===== config.mk =====
export PLATFORM = asap7
export DESIGN_NAME = nmr_cpmg_seq_gen
export DESIGN_NICKNAME = d
export VERILOG_FILES = /design/src/rtl/nmr_cpmg_seq_gen.sv
export SDC_FILE = /design/constraint.sdc
export NUM_CORES = 1
export LEC_CHECK = 0
export ABC_CLOCK_PERIOD_IN_PS = 1169
export CORE_MARGIN = 3
export CORE_UTILIZATION = 65
export CORNER = WC
export DETAILED_ROUTE_END_ITERATION = 8
export DONT_BUFFER_PORTS = 1
export PLACE_DENSITY = 0.84
export SYNTH_ARGS = -nofsm -noshare
export SYNTH_HDL_FRONTEND = slang
export SYNTH_SLANG_ARGS = --single-unit

===== constraint.sdc =====
# times in ps, capacitances in fF
create_clock -name PULSEPROG_CLK -period 1169 [get_ports PULSEPROG_CLK]
set_input_delay 116.9 -clock PULSEPROG_CLK [delete_from_list [all_inputs] [get_ports PULSEPROG_CLK]]
set_output_delay 116.9 -clock PULSEPROG_CLK [all_outputs]
set_load 5 [all_outputs]

===== src/rtl/nmr_cpmg_seq_gen.sv =====
// CPMG pulse-program sequencer: optional T1 inversion prefix, 90 pulse, then N x (180 pulse + acquisition).
// Define NMR_SEQ_T1_INV_EN to build the T1 inversion-recovery prefix (T1P/T1D states).
module nmr_cpmg_seq_gen #(
  parameter int PULSE_AND_DELAY_WIDTH  = 32,
  parameter int ECHO_PER_SCAN_WIDTH    = 32,
  parameter int SAMPLES_PER_ECHO_WIDTH = 32,
  parameter int ADC_INIT_DELAY_WIDTH   = 32,
  parameter int PHASE_WIDTH            = 2
) (
  input  logic                              PULSEPROG_CLK,
  input  logic                              RESET_N,
  input  logic                              START,
  input  logic                              ABORT,
  input  logic [PULSE_AND_DELAY_WIDTH-1:0]  T1_PULSE180,
  input  logic [PULSE_AND_DELAY_WIDTH-1:0]  T1_DELAY,
  input  logic [PULSE_AND_DELAY_WIDTH-1:0]  PULSE90,
  input  logic [PULSE_AND_DELAY_WIDTH-1:0]  DELAY_NO_ACQ,
  input  logic [PULSE_AND_DELAY_WIDTH-1:0]  PULSE180,
  input  logic [PULSE_AND_DELAY_WIDTH-1:0]  DELAY_WITH_ACQ,
  input  logic [ECHO_PER_SCAN_WIDTH-1:0]    ECHO_PER_SCAN,
  input  logic [SAMPLES_PER_ECHO_WIDTH-1:0] SAMPLES_PER_ECHO,
  input  logic [ADC_INIT_DELAY_WIDTH-1:0]   ADC_INIT_DELAY,
  input  logic [ADC_INIT_DELAY_WIDTH-1:0]   RX_DELAY,
  input  logic [PHASE_WIDTH-1:0]            PHASE90,
  input  logic [PHASE_WIDTH-1:0]            PHASE180_A,
  input  logic [PHASE_WIDTH-1:0]            PHASE180_B,
  output logic                              FSMSTAT,
  output logic                              RF_GATE,
  output logic [PHASE_WIDTH-1:0]            RF_PHASE,
  output logic                              EN_RX,
  output logic                              ACQ_WND,
  output logic [ECHO_PER_SCAN_WIDTH-1:0]    ECHO_CNT,
  output logic                              ECHO_DONE,
  output logic                              SEQ_DONE
);
  localparam int PDW = PULSE_AND_DELAY_WIDTH;
  localparam int EW  = ECHO_PER_SCAN_WIDTH;
  localparam int SW  = SAMPLES_PER_ECHO_WIDTH;
  localparam int AW  = ADC_INIT_DELAY_WIDTH;
  localparam int MW  = (PDW > AW) ? PDW : AW;
  localparam int CW  = ((MW > SW) ? MW : SW) + 1;

  typedef enum logic [2:0] {
    S_IDLE, S_T1P, S_T1D, S_P90, S_D90, S_P180, S_DACQ, S_FIN
  } state_t;

  state_t         state;
  logic [PDW-1:0] tcnt;
  logic [PDW-1:0] ocnt;

  logic [PDW-1:0]         dna_r, p180_r, dwa_r;
  logic [EW-1:0]          eps_r;
  logic [SW-1:0]          spe_r;
  logic [AW-1:0]          adc_r, rx_r;
  logic [PHASE_WIDTH-1:0] pha_r, phb_r;
`ifdef NMR_SEQ_T1_INV_EN
  logic [PDW-1:0]         t1d_r, p90_r;
  logic [PHASE_WIDTH-1:0] ph90_r;
`else
  logic unused_t1;
  assign unused_t1 = ^{T1_PULSE180, T1_DELAY};
`endif

  logic          start_ok;
  logic [CW-1:0] acq_end;

  assign start_ok = (state == S_IDLE) && START && !ABORT;
  // one bit wider than any operand so the window end never wraps
  assign acq_end  = CW'(adc_r) + CW'(spe_r);

  function automatic logic [PDW-1:0] dur_m1(input logic [PDW-1:0] n);
    return (n == '0) ? '0 : n - PDW'(1);
  endfunction

  function automatic logic rx_on(input logic [PDW-1:0] c, input logic [AW-1:0] rx);
    return CW'(c) >= CW'(rx);
  endfunction

  function automatic logic acq_on(input logic [PDW-1:0] c, input logic [AW-1:0] adc,
                                  input logic [CW-1:0] lim);
    return (CW'(c) >= CW'(adc)) && (CW'(c) < lim);
  endfunction

  // Parameter snapshot taken on the accepted START; inputs are free to change afterwards.
  always_ff @(posedge PULSEPROG_CLK) begin
    if (start_ok) begin
      dna_r  <= DELAY_NO_ACQ;
      p180_r <= PULSE180;
      dwa_r  <= DELAY_WITH_ACQ;
      eps_r  <= ECHO_PER_SCAN;
      spe_r  <= SAMPLES_PER_ECHO;
      adc_r  <= ADC_INIT_DELAY;
      rx_r   <= RX_DELAY;
      pha_r  <= PHASE180_A;
      phb_r  <= PHASE180_B;
`ifdef NMR_SEQ_T1_INV_EN
      t1d_r  <= T1_DELAY;
      p90_r  <= PULSE90;
      ph90_r <= PHASE90;
`endif
    end
  end

  // Sequencer: outputs are registered for the state being entered, so they line up with it.
  always_ff @(posedge PULSEPROG_CLK or negedge RESET_N) begin
    if (!RESET_N) begin
      state     <= S_IDLE;
      tcnt      <= '0;
      ocnt      <= '0;
      FSMSTAT   <= 1'b0;
      RF_GATE   <= 1'b0;
      RF_PHASE  <= '0;
      EN_RX     <= 1'b0;
      ACQ_WND   <= 1'b0;
      ECHO_CNT  <= '0;
      ECHO_DONE <= 1'b0;
      SEQ_DONE  <= 1'b0;
    end else if (ABORT) begin
      state     <= S_IDLE;
      FSMSTAT   <= 1'b0;
      RF_GATE   <= 1'b0;
      RF_PHASE  <= '0;
      EN_RX     <= 1'b0;
      ACQ_WND   <= 1'b0;
      ECHO_DONE <= 1'b0;
      SEQ_DONE  <= 1'b0;
    end else begin
      ECHO_DONE <= 1'b0;
      SEQ_DONE  <= 1'b0;
      if (tcnt != '0) tcnt <= tcnt - PDW'(1);
      case (state)
        S_IDLE: begin
          RF_PHASE <= '0;
          if (START) begin
            ECHO_CNT <= '0;
            FSMSTAT  <= 1'b1;
            RF_GATE  <= 1'b1;
`ifdef NMR_SEQ_T1_INV_EN
            if (T1_PULSE180 != '0) begin
              state    <= S_T1P;
              tcnt     <= dur_m1(T1_PULSE180);
              RF_PHASE <= PHASE180_A;
            end else begin
              state    <= S_P90;
              tcnt     <= dur_m1(PULSE90);
              RF_PHASE <= PHASE90;
            end
`else
            state    <= S_P90;
            tcnt     <= dur_m1(PULSE90);
            RF_PHASE <= PHASE90;
`endif
          end
        end
`ifdef NMR_SEQ_T1_INV_EN
        S_T1P: if (tcnt == '0) begin
          if (t1d_r != '0) begin
            state   <= S_T1D;
            tcnt    <= dur_m1(t1d_r);
            RF_GATE <= 1'b0;
          end else begin
            state    <= S_P90;
            tcnt     <= dur_m1(p90_r);
            RF_PHASE <= ph90_r;
          end
        end
        S_T1D: if (tcnt == '0) begin
          state    <= S_P90;
          tcnt     <= dur_m1(p90_r);
          RF_GATE  <= 1'b1;
          RF_PHASE <= ph90_r;
        end
`endif
        S_P90: if (tcnt == '0) begin
          state   <= S_D90;
          tcnt    <= dur_m1(dna_r);
          RF_GATE <= 1'b0;
        end
        S_D90: if (tcnt == '0) begin
          if (eps_r == '0) begin
            state    <= S_FIN;
            FSMSTAT  <= 1'b0;
            SEQ_DONE <= 1'b1;
          end else begin
            state    <= S_P180;
            tcnt     <= dur_m1(p180_r);
            RF_GATE  <= 1'b1;
            RF_PHASE <= pha_r;
          end
        end
        S_P180: if (tcnt == '0) begin
          state   <= S_DACQ;
          tcnt    <= dur_m1(dwa_r);
          ocnt    <= '0;
          RF_GATE <= 1'b0;
          EN_RX   <= rx_on('0, rx_r);
          ACQ_WND <= acq_on('0, adc_r, acq_end);
        end
        S_DACQ: begin
          if (tcnt != '0) begin
            ocnt    <= ocnt + PDW'(1);
            EN_RX   <= rx_on(ocnt + PDW'(1), rx_r);
            ACQ_WND <= acq_on(ocnt + PDW'(1), adc_r, acq_end);
          end else begin
            EN_RX     <= 1'b0;
            ACQ_WND   <= 1'b0;
            ECHO_CNT  <= ECHO_CNT + EW'(1);
            ECHO_DONE <= 1'b1;
            if (ECHO_CNT == eps_r - EW'(1)) begin
              state    <= S_FIN;
              FSMSTAT  <= 1'b0;
              SEQ_DONE <= 1'b1;
            end else begin
              // ECHO_CNT is the index of the echo just finished; the next one has opposite parity
              state    <= S_P180;
              tcnt     <= dur_m1(p180_r);
              RF_GATE  <= 1'b1;
              RF_PHASE <= ECHO_CNT[0] ? pha_r : phb_r;
            end
          end
        end
        S_FIN: begin
          state    <= S_IDLE;
          RF_PHASE <= '0;
        end
        default: state <= S_IDLE;
      endcase
    end
  end
endmodule

-- Yosys cells after proc, flatten, opt, wreduce, memory -nomap -nowiden
Index checks and enable logic that the tools add are counted.
- add/subtract/negate cells: 9
- order comparisons: 6
- equal/unequal tests: 20
- multiplexer cells: 67
- bitwise logic cells: 1
- reductions and logical operators: 27
- operators with widths (kind ; count):
    2-to-1 mux 32 bit ; 16
    logical NOT 32 bit ; 6
    subtractor 32 x 1 -> 32 bit, second input constant ; 6
    one-hot mux 32 bit (5 select lines) ; 1
    one-hot mux 32 bit (2 select lines) ; 2
    adder 32 x 1 -> 32 bit, second input constant ; 2
    >= comparator 1 x 32 -> 1 bit, first input constant ; 2
    >= comparator 32 bit ; 2
    adder 32 x 32 -> 33 bit ; 1
    less-than comparator 1 x 33 -> 1 bit, first input constant ; 1
    less-than comparator 32 x 33 -> 1 bit ; 1
    == test 32 bit ; 1
    nonzero test 32 bit ; 1
    != test 3 bit, second input constant ; 9
    2-to-1 mux 1 bit ; 26
    2-to-1 mux 2 bit ; 9
    2-to-1 mux 3 bit ; 6
    one-hot mux 3 bit (5 select lines) ; 1
    == test 3 bit, second input constant ; 4
    AND reduction 5 bit ; 2
    nonzero test 5 bit ; 2
    != test 2 bit, second input constant ; 4
    one-hot mux 2 bit (4 select lines) ; 1
    AND reduction 4 bit ; 2
    16 further kinds ; 22
- register bits after elaboration: 335
- output and inout port bits: 40
- logic and storage cells: 150

-- Depth between registers and ports, before layout
Gate-level depths: netlist of run 1.
- word-level depth: 6
- gate-level depth with buffers: 16
- gate-level depth less buffers: 15

-- Worst setup path before layout of run 1
Ideal clock, no wire load.
- path kind: input-to-reg
- start point: in PULSE90[2]
- end point: reg tcnt[17]
- library setup time: 12.2 ps
- arrival time: 1029.6 ps
- required time: 1156.8 ps
- slack: 127.3 ps
- stages: 14
- path buffers: 1
- cell sequence: OR3x1 -> OR3x1 -> OR4x1 -> OR5x1 -> OR5x1 -> BUFx2 -> OR4x1 -> OR3x1 -> OR4x1 -> OR5x1 -> OA21x2 -> AO221x1 -> OA211x2 -> AO21x1
- longest elaborated chain between the ends: 4
- elaborated cells on any way between the ends: 5
- RTL lines (element ; RTL line ; RTL):
    start: declaration ; 16 ; input logic [PULSE_AND_DELAY_WIDTH-1:0] PULSE90,
    subtractor 32 x 1 -> 32 bit or logical NOT 32 bit (tied branches) ; 72 ; return (n == '0) ? '0 : n - PDW'(1);
    2-to-1 mux 32 bit * ; 72 ;
    2-to-1 mux 32 bit * ; 134 ; if (START) begin
    one-hot mux 32 bit (5 select lines) * ; 131 ; case (state)
    end signal: assignment ; 130 ; if (tcnt != '0) tcnt <= tcnt - PDW'(1);
    end signal: assignment ; 150 ; tcnt <= dur_m1(PULSE90);
    end signal: assignment ; 176 ; tcnt <= dur_m1(dna_r);
    end: declaration ; 48 ; logic [PDW-1:0] tcnt;
Every way passes the cells marked *; elsewhere a longest branch is shown, timed or not.
A chain may end at the register's enable or synchronous reset.

-- Worst setup path in the final report of run 1
- start point: reg dna_r[0]
- end point: reg tcnt[17]
- longest elaborated chain between the ends: 4
- elaborated cells on any way between the ends: 5
- RTL lines (element ; RTL line ; RTL):
    start: declaration ; 51 ; logic [PDW-1:0] dna_r, p180_r, dwa_r;
    start signal: assignment ; 87 ; dna_r <= DELAY_NO_ACQ;
    subtractor 32 x 1 -> 32 bit or logical NOT 32 bit (tied branches) ; 72 ;
    2-to-1 mux 32 bit * ; 72 ;
    2-to-1 mux 32 bit * ; 174 ; S_P90: if (tcnt == '0) begin
    one-hot mux 32 bit (5 select lines) * ; 131 ;
    end signal: assignment ; 130 ;
    end signal: assignment ; 176 ;
    end signal: assignment ; 186 ; tcnt <= dur_m1(p180_r);
Marked as above.

==> results of run 1 <==
[logic make-up after synthesis]
logic type | after synthesis | share of synthesized area, %
AND/OR/NAND/NOR | 967 | 25.4
AO/OA/AOI/OAI | 755 | 23.6
flip-flops | 335 | 30.4
XOR/XNOR | 303 | 13.8
buffers and inverters | 299 | 4.87
adder cells (fa/ha/maj) | 50 | 1.88
other | 1 | 0.0124
[critical path: stages (launching register included)]
cell,delay [ps]
DFFHQNx1,120
AND5x1,94
AND3x1,68
AND3x1,71
AND5x1,96
AND5x1,90
AND3x1,67
AND4x1,74
NOR3x1,105
AO221x1,75
OR2x2,37
AO221x1,45
OA211x2,54
AO21x1,35
[report_power, final]
part / switching, uW / internal, uW
Sequential: 187 / 450
Clock: 100 / 105
Combinational: 472 / 612
[cell usage after synthesis, drive strengths merged]
cell type	count
OR5	23
AOI211	9
OR2	81
OR3	76
OA21	93
OAI22	13
AO31	2
AO32	21
AND5	39
XNOR2	221
XOR2	82
AO33	2
OA31	4
DFFASRHQN	107
OAI21	53
AND2	107
AO222	2
OA222	2
AO22	30
INV	159
AO221	64
AOI22	13
AO21	343
OA22	4
OA33	1
BUF	140
OA211	33
NAND3	10
NOR2	250
OR4	39
AND4	77
AOI21	49
OA221	4
NAND2	109
AND3	148
MAJ	49
DFFHQN	228
AOI221	4
AO211	9
FA	1
TIEHI	1
NOR3	8
[per-stage QoR]
step           utilization, %  worst slack, ps  hold WS [ps]  total power (uW)
6_report                 71.1              117          5.92              1930
2_1_floorplan               -              127          84.4              1590
4_1_cts                  70.7              126        0.0824              1910
5_1_grt                  71.1              102         0.186              1990
3_5_place_dp             66.2             75.8          88.3              1700
3_3_place_gp             66.2             85.5          87.2              1680
[layer usage]
layer / vias up / GRT usage [%] / wire, um / share of wire [%]
M5: 4 / 5.06 / 657 / 7.2
M4: 386 / 4.91 / 1300 / 14
M1: 9990 / - / - / -
M3: 2163 / 24.7 / 4390 / 48
M6: 0 / 0 / 1 / 0.011
M2: 14500 / 24.1 / 2800 / 31
M7: - / 0 / 0 / 0
[registers in the layout, summed over array words and instances (netlist names)]
register / cells
ocnt: 32
FSMSTAT: 1
state: 3
adc_r: 32
eps_r: 32
dwa_r: 32
tcnt: 32
RF_PHASE: 2
RF_GATE: 1
SEQ_DONE: 1
pha_r: 2
p180_r: 32
EN_RX: 1
ACQ_WND: 1
phb_r: 2
ECHO_CNT: 32
ECHO_DONE: 1
rx_r: 32
spe_r: 32
dna_r: 32
[final cells by class]
class	count	share of cell area (%)
clock buffers	29	1.92
inverters	159	1.84
multi-input cells	2075	60.1
repair buffers	245	5.00
flip-flops and latches	335	28.2
clock inverters	9	0.346
well taps	170	1.31
tie cells	107	1.23
[worst paths after layout]
check / endpoint / from / depth (start not counted)
worst max-delay path: tcnt[17]$_DFFE_PN0N_ / dna_r[0]$_DFFE_PP_ / 13
worst min-delay path: tcnt[4]$_DFFE_PN0N_ / PULSE90[4] / 3
worst max register to register: tcnt[17]$_DFFE_PN0N_ / dna_r[0]$_DFFE_PP_ / 13
worst min register to register: ocnt[31]$_DFFE_PN0P_ / ocnt[31]$_DFFE_PN0P_ / 1
max in group asynchronous: ECHO_CNT[4]$_DFFE_PN0P_ / RESET_N / 4
min in group asynchronous: ocnt[2]$_DFFE_PN0P_ / RESET_N / 3
==> metrics.txt, run 1 <==
Avg WL per Cell 2.92 um; Die Span Y 29.3 um; Initial Utilization approximately two thirds; share of cells above drive strength 1 33.1%; Num CTS Buffers 21; leak pwr about 4.0 uW; Synth Register Bits 335; layout net count about 3300; Fin Setup TNS 0 ps; most common cell after layout, fill and taps aside AO21x1; Max clock buf depth 3; peak supply drop about 1.9 mV; Setup crit end kind flop; dpl hpwl 7060 um; fin. max-slew vios 0; Cell Rows 85; Total GRT Usage about an eighth; DRC errors left 0; # setup viols final 0; Post-Layout Inst Area roughly 380 um2; Max-Cap Viols 0; total die area 857 um2; reg-to-reg slack, setup 117 ps; CTS tree built; worst skew pair latency 139 ps; Pwr Density 5090 nW/um2; Synth cell types 42; min cycle time layout 1052 ps; Vias/cell 8.66; GRT overflow 0; H-tree levels 1; RePlAce Congestion 0.631; WP data required around 1300 ps; most frequent cells in the layout AO21x1, NOR2x1, BUFx2; Synth area leader DFFHQNx1; Setup Skew 15.4 ps; Top Ports 370; antenna viol nets, final 0; FF/Latch Area 107 um2; Slew headroom 9.92%; Synth Warn # 1; Mapped Avg Cell Area about 0.13 um2; period utilization 90.0%; Starting DRT DRC Count 863; P&R area growth vs syn 7.65%; clock root buffer BUFx8; outcome complete, no violations; cells after synthesis 2710; Critical Path Fanout Max 22; core area 533 um2; fmax 0.950 GHz; Sink Count 335; vias in the first global route 24400; port buffer count 0; first-pass GRT wire length 13400 um; Worst-Margin Slew 288 ps; Seq/Total Area, Yosys 30.4%; CP Launch Type flop; vias roughly 27000; post-synth top area share a little under a fifth; final WL around 9000 um; Hold-fix buffers, CTS between 200 and 250; synthesized cell area 352 um2; RSZ-0062 raised after global routing no; critical path class reg2reg; detailed-router iteration count before antenna repair 5; # Post-CTS Setup Buffers 0; worst endpoint data arrival time 1177 ps; # fillers approximately 2500; die extent in x about 29 um; top post-synthesis cells by area DFFHQNx1, DFFASRHQNx1, XNOR2x2; Area after DPL around 350 um2; ant diodes 0; placed cell count roughly 2900; Clock transition at path regs 23 ps; Post-Layout Cell Count 3129; largest net degree at the start of global routing between 100 and 150; multi-input logic area 228 um2; Hold Vio Cnt, Final 0; Hold Crit Class in2reg
Power figures use the tool's default switching activity.
==> run 2: changes to the inputs <==
--- a/config.mk
+++ b/config.mk
@@ -11,7 +11,7 @@
 export CORNER = WC
 export DETAILED_ROUTE_END_ITERATION = 8
 export DONT_BUFFER_PORTS = 1
-export PLACE_DENSITY = 0.84
+export PLACE_DENSITY = 0.81
 export SYNTH_ARGS = -nofsm -noshare
 export SYNTH_HDL_FRONTEND = slang
 export SYNTH_SLANG_ARGS = --single-unit
==> run 2 against run 1 <==
Against the previous run: sequential share of layout area is 0.23 points lower; clock power rose by 19%; largest cell class unchanged; wire length is 0.23% higher; cell count grew 0.54%; via count down 0.19%; clock skew increased by 2.3 ps.
==> metrics.txt, run 2 (synthesis results as in run 1) <==
critical path class reg2reg; Worst path max stage delay 119 ps; Starting DRT DRC Count 753; CP Cell Sequence AND5x1, AND3x1, AND3x1, AND5x1, AND5x1, AND3x1, AND4x1, NOR3x1, AO221x1, OR2x2, AO221x1, OA211x2, AO21x1; layout net count 3291; Critical Path Fanout Max 21; H-tree levels 1; CP bufs+invs 0; most frequent cells in the layout AO21x1, BUFx2, NOR2x1; Internal 1200 uW; most common cell after layout, fill and taps aside AO21x1; # Post-CTS Setup Buffers 0; Vias/cell 8.59; share of cells above drive strength 1 around a third; RePlAce Congestion approximately 0.60; Max-Cap Viols 0; largest net degree at the start of global routing 108; Pwr Density 5150 nW/um2; Hold Crit Class in2reg; Worst-Margin Slew 274 ps; FF/Latch Area 107 um2; Crit Reg-Reg Startpoint dna_r[0]$_DFFE_PP_; Psw between 700 and 800 uW; outcome complete, no violations; Finished Core Util 71.7%; fmax 0.950 GHz; dpl hpwl between 7000 and 8000 um; first-pass GRT wire length 13500 um; port buffer count 0; leak pwr 4.10 uW; # fillers 2652; P&R area growth vs syn 8.53%; Clock power frac between 10% and 20%; GRT overflow 0; Sw Ratio 38.6%; # setup viols final 0; Seq pwr share 32.4%; Gate power share 55.3%; Initial Utilization approximately two thirds; Total GRT Usage 12.1%; Die Span Y 29.3 um; antenna viol nets, final 0; fin. max-slew vios 0; period utilization 90.1%; crit-path leading delay family simple AND/OR/NAND/NOR gates; die extent in x 29.3 um; Top Ports 370; Clock transition at path regs between 20 and 30 ps; RSZ-0062 raised after global routing no; min cycle time layout 1053 ps; ant diodes 0; Max clock buf depth 3; vias in the first global route 24600; CP Launch Type flop; Hold Vio Cnt, Final 0; worst skew pair latency roughly 140 ps; core area 533 um2; vias between 20000 and 30000; final WL a little over 9000 um; clock root buffer BUFx8; Num CTS Buffers 22; Cell Rows 85; worst endpoint data arrival time 1183 ps; WP data required 1299 ps; Hold-fix buffers, CTS 225; crit path launch dna_r[0]$_DFFE_PP_; multi-input logic area 228 um2; DRC errors left 0; Slew headroom 14.5%; Setup Skew 17.6 ps; Sink Count between 300 and 400; Avg WL per Cell around 3 um; Setup crit end kind flop; Slowest cell on crit path DFFHQNx1; CTS tree built; peak supply drop 1.87 mV; detailed-router iteration count before antenna repair 4; total die area 857 um2; Pwr Total approximately 2000 uW; Fin Setup TNS 0 ps; hold wc startpoint PULSE180[10]
run 2: path summary, 6_finish.rpt:
path	slack [ps]	cells past startpoint	end
min reg2reg	89	1	ocnt[31]$_DFFE_PN0P_
max reg2reg	116	13	tcnt[17]$_DFFE_PN0N_
max in group asynchronous	977	5	ocnt[31]$_DFFE_PN0P_
max	116	13	tcnt[17]$_DFFE_PN0N_
min	7	2	p180_r[10]$_DFFE_PP_
min in group asynchronous	22	3	ocnt[1]$_DFFE_PN0P_
run 2: through the flow:
| stage | instance area [um2] | hold slack, ps | cells | worst slack, ps |
|---|---|---|---|---|
| floorplan | 357 | 84.4 | 2816 | 127 |
| global placement | 353 | 87.2 | 2863 | 93.9 |
| detailed placement | 353 | 88.8 | 2863 | 86.7 |
| CTS | 380 | 0.0352 | 3128 | 131 |
| global route | 382 | 0.172 | 3146 | 94.5 |
| finish | 382 | 6.72 | 3146 | 116 |
run 2: power by group through the flow:
stage | Combinational [uW] | Clock (uW) | Sequential, uW
finish | 1090 | 243 | 638
global route | 1130 | 253 | 647
CTS | 1070 | 244 | 635
detailed placement | 1060 | 0 | 641
global placement | 1040 | 0 | 638
floorplan | 1000 | 0 | 582
run 2: worst register-to-register path, stage delays in order (launching register included):
cell and delay, ps:
DFFHQNx1 119, AND5x1 93, AND3x1 69, AND3x1 71
AND5x1 95, AND5x1 91, AND3x1 68, AND4x1 75
NOR3x1 105, AO221x1 83, OR2x2 38, AO221x1 46
OA211x2 55, AO21x1 35
run 2: area by class of cell:
class	instances	area share (%)
well taps	170	1.30
repair buffers	260	5.25
clock buffers	35	2.54
tie cells	107	1.22
clock inverters	5	0.217
flip-flops and latches	335	28.0
inverters	159	1.83
multi-input cells	2075	59.6
run 2: routing by layer:
layer  vias to the layer above  wire length (um)  global-route usage, %
M1                       10000                 -                      -
M7                           -                 0                      0
M5                           4               713                   5.62
M6                           0                 0                      0
M4                         449              1200                   4.72
M2                       14500              2740                   22.8
M3                        2039              4520                   25.8
==> run 3: changes to the inputs <==
--- a/config.mk
+++ b/config.mk
@@ -11,7 +11,8 @@
 export CORNER = WC
 export DETAILED_ROUTE_END_ITERATION = 8
 export DONT_BUFFER_PORTS = 1
-export PLACE_DENSITY = 0.81
+export PLACE_DENSITY = 0.8
+export SETUP_SLACK_MARGIN = 15.0
 export SYNTH_ARGS = -nofsm -noshare
 export SYNTH_HDL_FRONTEND = slang
 export SYNTH_SLANG_ARGS = --single-unit
==> run 3 against run 2 <==
Against the previous run: flip-flop and latch count unchanged; clock-buffer cell count decreased by 6; wire length decreased by 0.67%; combinational power about the same; design area is 0.64% lower; hold slack lost 0.10 ps; first-iteration DRC count increased by 8.8%; non-clock buffer count decreased by 13; critical path type unchanged.
==> metrics.txt, run 3 (synthesis results as in run 1) <==
Clock transition at path regs 24 ps; dpl hpwl 7050 um; most frequent cells in the layout AO21x1, NOR2x1, BUFx2; Setup Skew ~14 ps; first-pass GRT wire length 13400 um; Max-Cap Viols 0; Seq pwr share 32.8%; vias 27000; layout net count between 3000 and 4000; period utilization between 80% and 90%; # setup viols final 0; Die Span Y between 20 and 30 um; Avg WL per Cell about 2.9 um; fin. max-slew vios 0; peak supply drop 1.75 mV; Vias/cell 8.63; CP Cell Sequence AND5x1, AND3x1, AND3x1, AND5x1, AND5x1, AND3x1, AND4x1, NOR3x1, AO221x1, OR2x2, AO221x1, OA211x2, AO21x1; CTS tree built; M4 WL 1150 um; Routed M2 length 2730 um; Crit path depth 13; DRC errors left 0; share of cells above drive strength 1 between 30% and 40%; min cycle time layout between 1000 and 1500 ps; leak pwr 4.05 uW; Max clock buf depth 3; Clock power frac 11.5%; vias in the first global route 24300; most common cell after layout, fill and taps aside AO21x1; Critical Path Sink tcnt[17]$_DFFE_PN0N_; final WL 9110 um; Worst path max stage delay between 100 and 150 ps; critical path class reg2reg; crit-path leading delay family simple AND/OR/NAND/NOR gates; antenna viol nets, final 0; Hold Slack 6.62 ps; RSZ-0062 raised after global routing no; H-tree levels 1; worst endpoint data arrival time 1173 ps; RePlAce Congestion 0.601; Critical Path Fanout Max 21; placed cell count around 2900; clock root buffer BUFx8; Fin Setup TNS 0 ps; ant diodes 0; Num CTS Buffers 21; worst skew pair latency between 100 and 150 ps; Total GRT Usage 12.0%; Gate power share 55.8%; largest net degree at the start of global routing 108; RR Endpoint tcnt[17]$_DFFE_PN0N_; detailed-router iteration count before antenna repair 4; Slowest cell on crit path DFFHQNx1; Hold Crit Class in2reg; reg-to-reg slack, setup 123 ps; fmax between 0.9 and 1 GHz; Sw Ratio between 30% and 40%; Internal ~1200 uW; Pwr Density around 5100 nW/um2; Slew headroom between 10% and 20%; GRT overflow 0; worst r2r path cells 13; final worst slack between 100 and 150 ps; CP Launch Type flop; total die area 857 um2; Hold Vio Cnt, Final 0; port buffer count 0; core area 533 um2; crit path launch dna_r[0]$_DFFE_PP_; Crit Reg-Reg Startpoint dna_r[0]$_DFFE_PP_; die extent in x 29.3 um; Sink Count 335; P&R area growth vs syn 7.84%; dpl ws about 70 ps; M3 WL post-DR 4620 um; Top Ports 370; Worst-Margin Slew between 200 and 300 ps; Setup crit end kind flop; Post-Layout Cell Count about 3100; Cell Rows 85; Starting DRT DRC Count 819; CP bufs+invs 0; WP data required 1296 ps; outcome complete, no violations; Psw 761 uW; Initial Utilization 66.1%
-- run 3: cell types whose count changed in the layout (fill, tap and decap cells not counted), moves of 2 or more --
cell | previous run | this run
BUFx10 | 5 | 1
BUFx2 | 252 | 242
BUFx8 | 8 | 4
BUFx3 | 2 | 0
INVx6 | 1 | 4
BUFx4f | 0 | 2
-- run 3: power by group through the flow --
stage               Sequential (uW)  Combinational [uW]  Clock [uW]
global placement                638                1040           0
floorplan                       582                1000           0
CTS                             635                1070         225
detailed placement              641                1050           0
global route                    648                1120         233
finish                          638                1090         224
-- run 3: timing repair --
action | in CTS | in global routing
setup buffers | 0 | 0
hold endpoints to repair | 326 | 20
hold buffers | 212 | 18
-- run 3: cell type report --
cell class / instances / area, um2
Multi-Input combinational cell: 2075 / 228
Fill cell: 2647 / 153
Sequential cell: 335 / 107
Timing Repair Buffer: 247 / 18.8
Clock buffer: 29 / 8.19
Inverter: 159 / 6.98
Tap cell: 170 / 4.96
Tie cell: 107 / 4.68
Clock inverter: 9 / 1.22
-- run 3: worst reg2reg max path, stage by stage, from the launching register on --
cell      delay, ps
DFFHQNx1        120
AND5x1           94
AND3x1           69
AND3x1           71
AND5x1           96
AND5x1           90
AND3x1           66
AND4x1           74
NOR3x1          102
AO221x1          85
OR2x2            37
AO221x1          44
OA211x2          54
AO21x1           35
-- run 3: per-layer routing --
layer | part of all wire [%] | up-vias | GRT usage, %
M1 | - | 9994 | -
M2 | 30 | 14600 | 22.6
M3 | 51 | 2010 | 26.2
M4 | 13 | 381 | 4.76
M5 | 6.6 | 13 | 4.76
M6 | 0.11 | 2 | 0.0142
M7 | 0.011 | - | 0.0260
-- run 3: how the worst min path moves through the flow --
stage                              start                    to  slack (ps)  cells past startpoint
finish                      RX_DELAY[28]    rx_r[28]$_DFFE_PP_           7                      2
global route          ADC_INIT_DELAY[18]   adc_r[18]$_DFFE_PP_         0.5                      2
CTS                   ADC_INIT_DELAY[28]   adc_r[28]$_DFFE_PP_        0.05                      2
detailed placement  ocnt[31]$_DFFE_PN0P_  ocnt[31]$_DFFE_PN0P_          91                      1
global placement    ocnt[31]$_DFFE_PN0P_  ocnt[31]$_DFFE_PN0P_          87                      1
floorplan           ocnt[31]$_DFFE_PN0P_  ocnt[31]$_DFFE_PN0P_          84                      1
-- run 3: through the flow --
stage / utilization [%] / cell area (um2) / total power [uW]
after floorplan: - / 357 / 1590
after global placement: 66.2 / 353 / 1680
after detailed placement: 66.2 / 353 / 1700
after CTS: 70.9 / 378 / 1930
after global routing: 71.3 / 380 / 2000
final: 71.3 / 380 / 1950
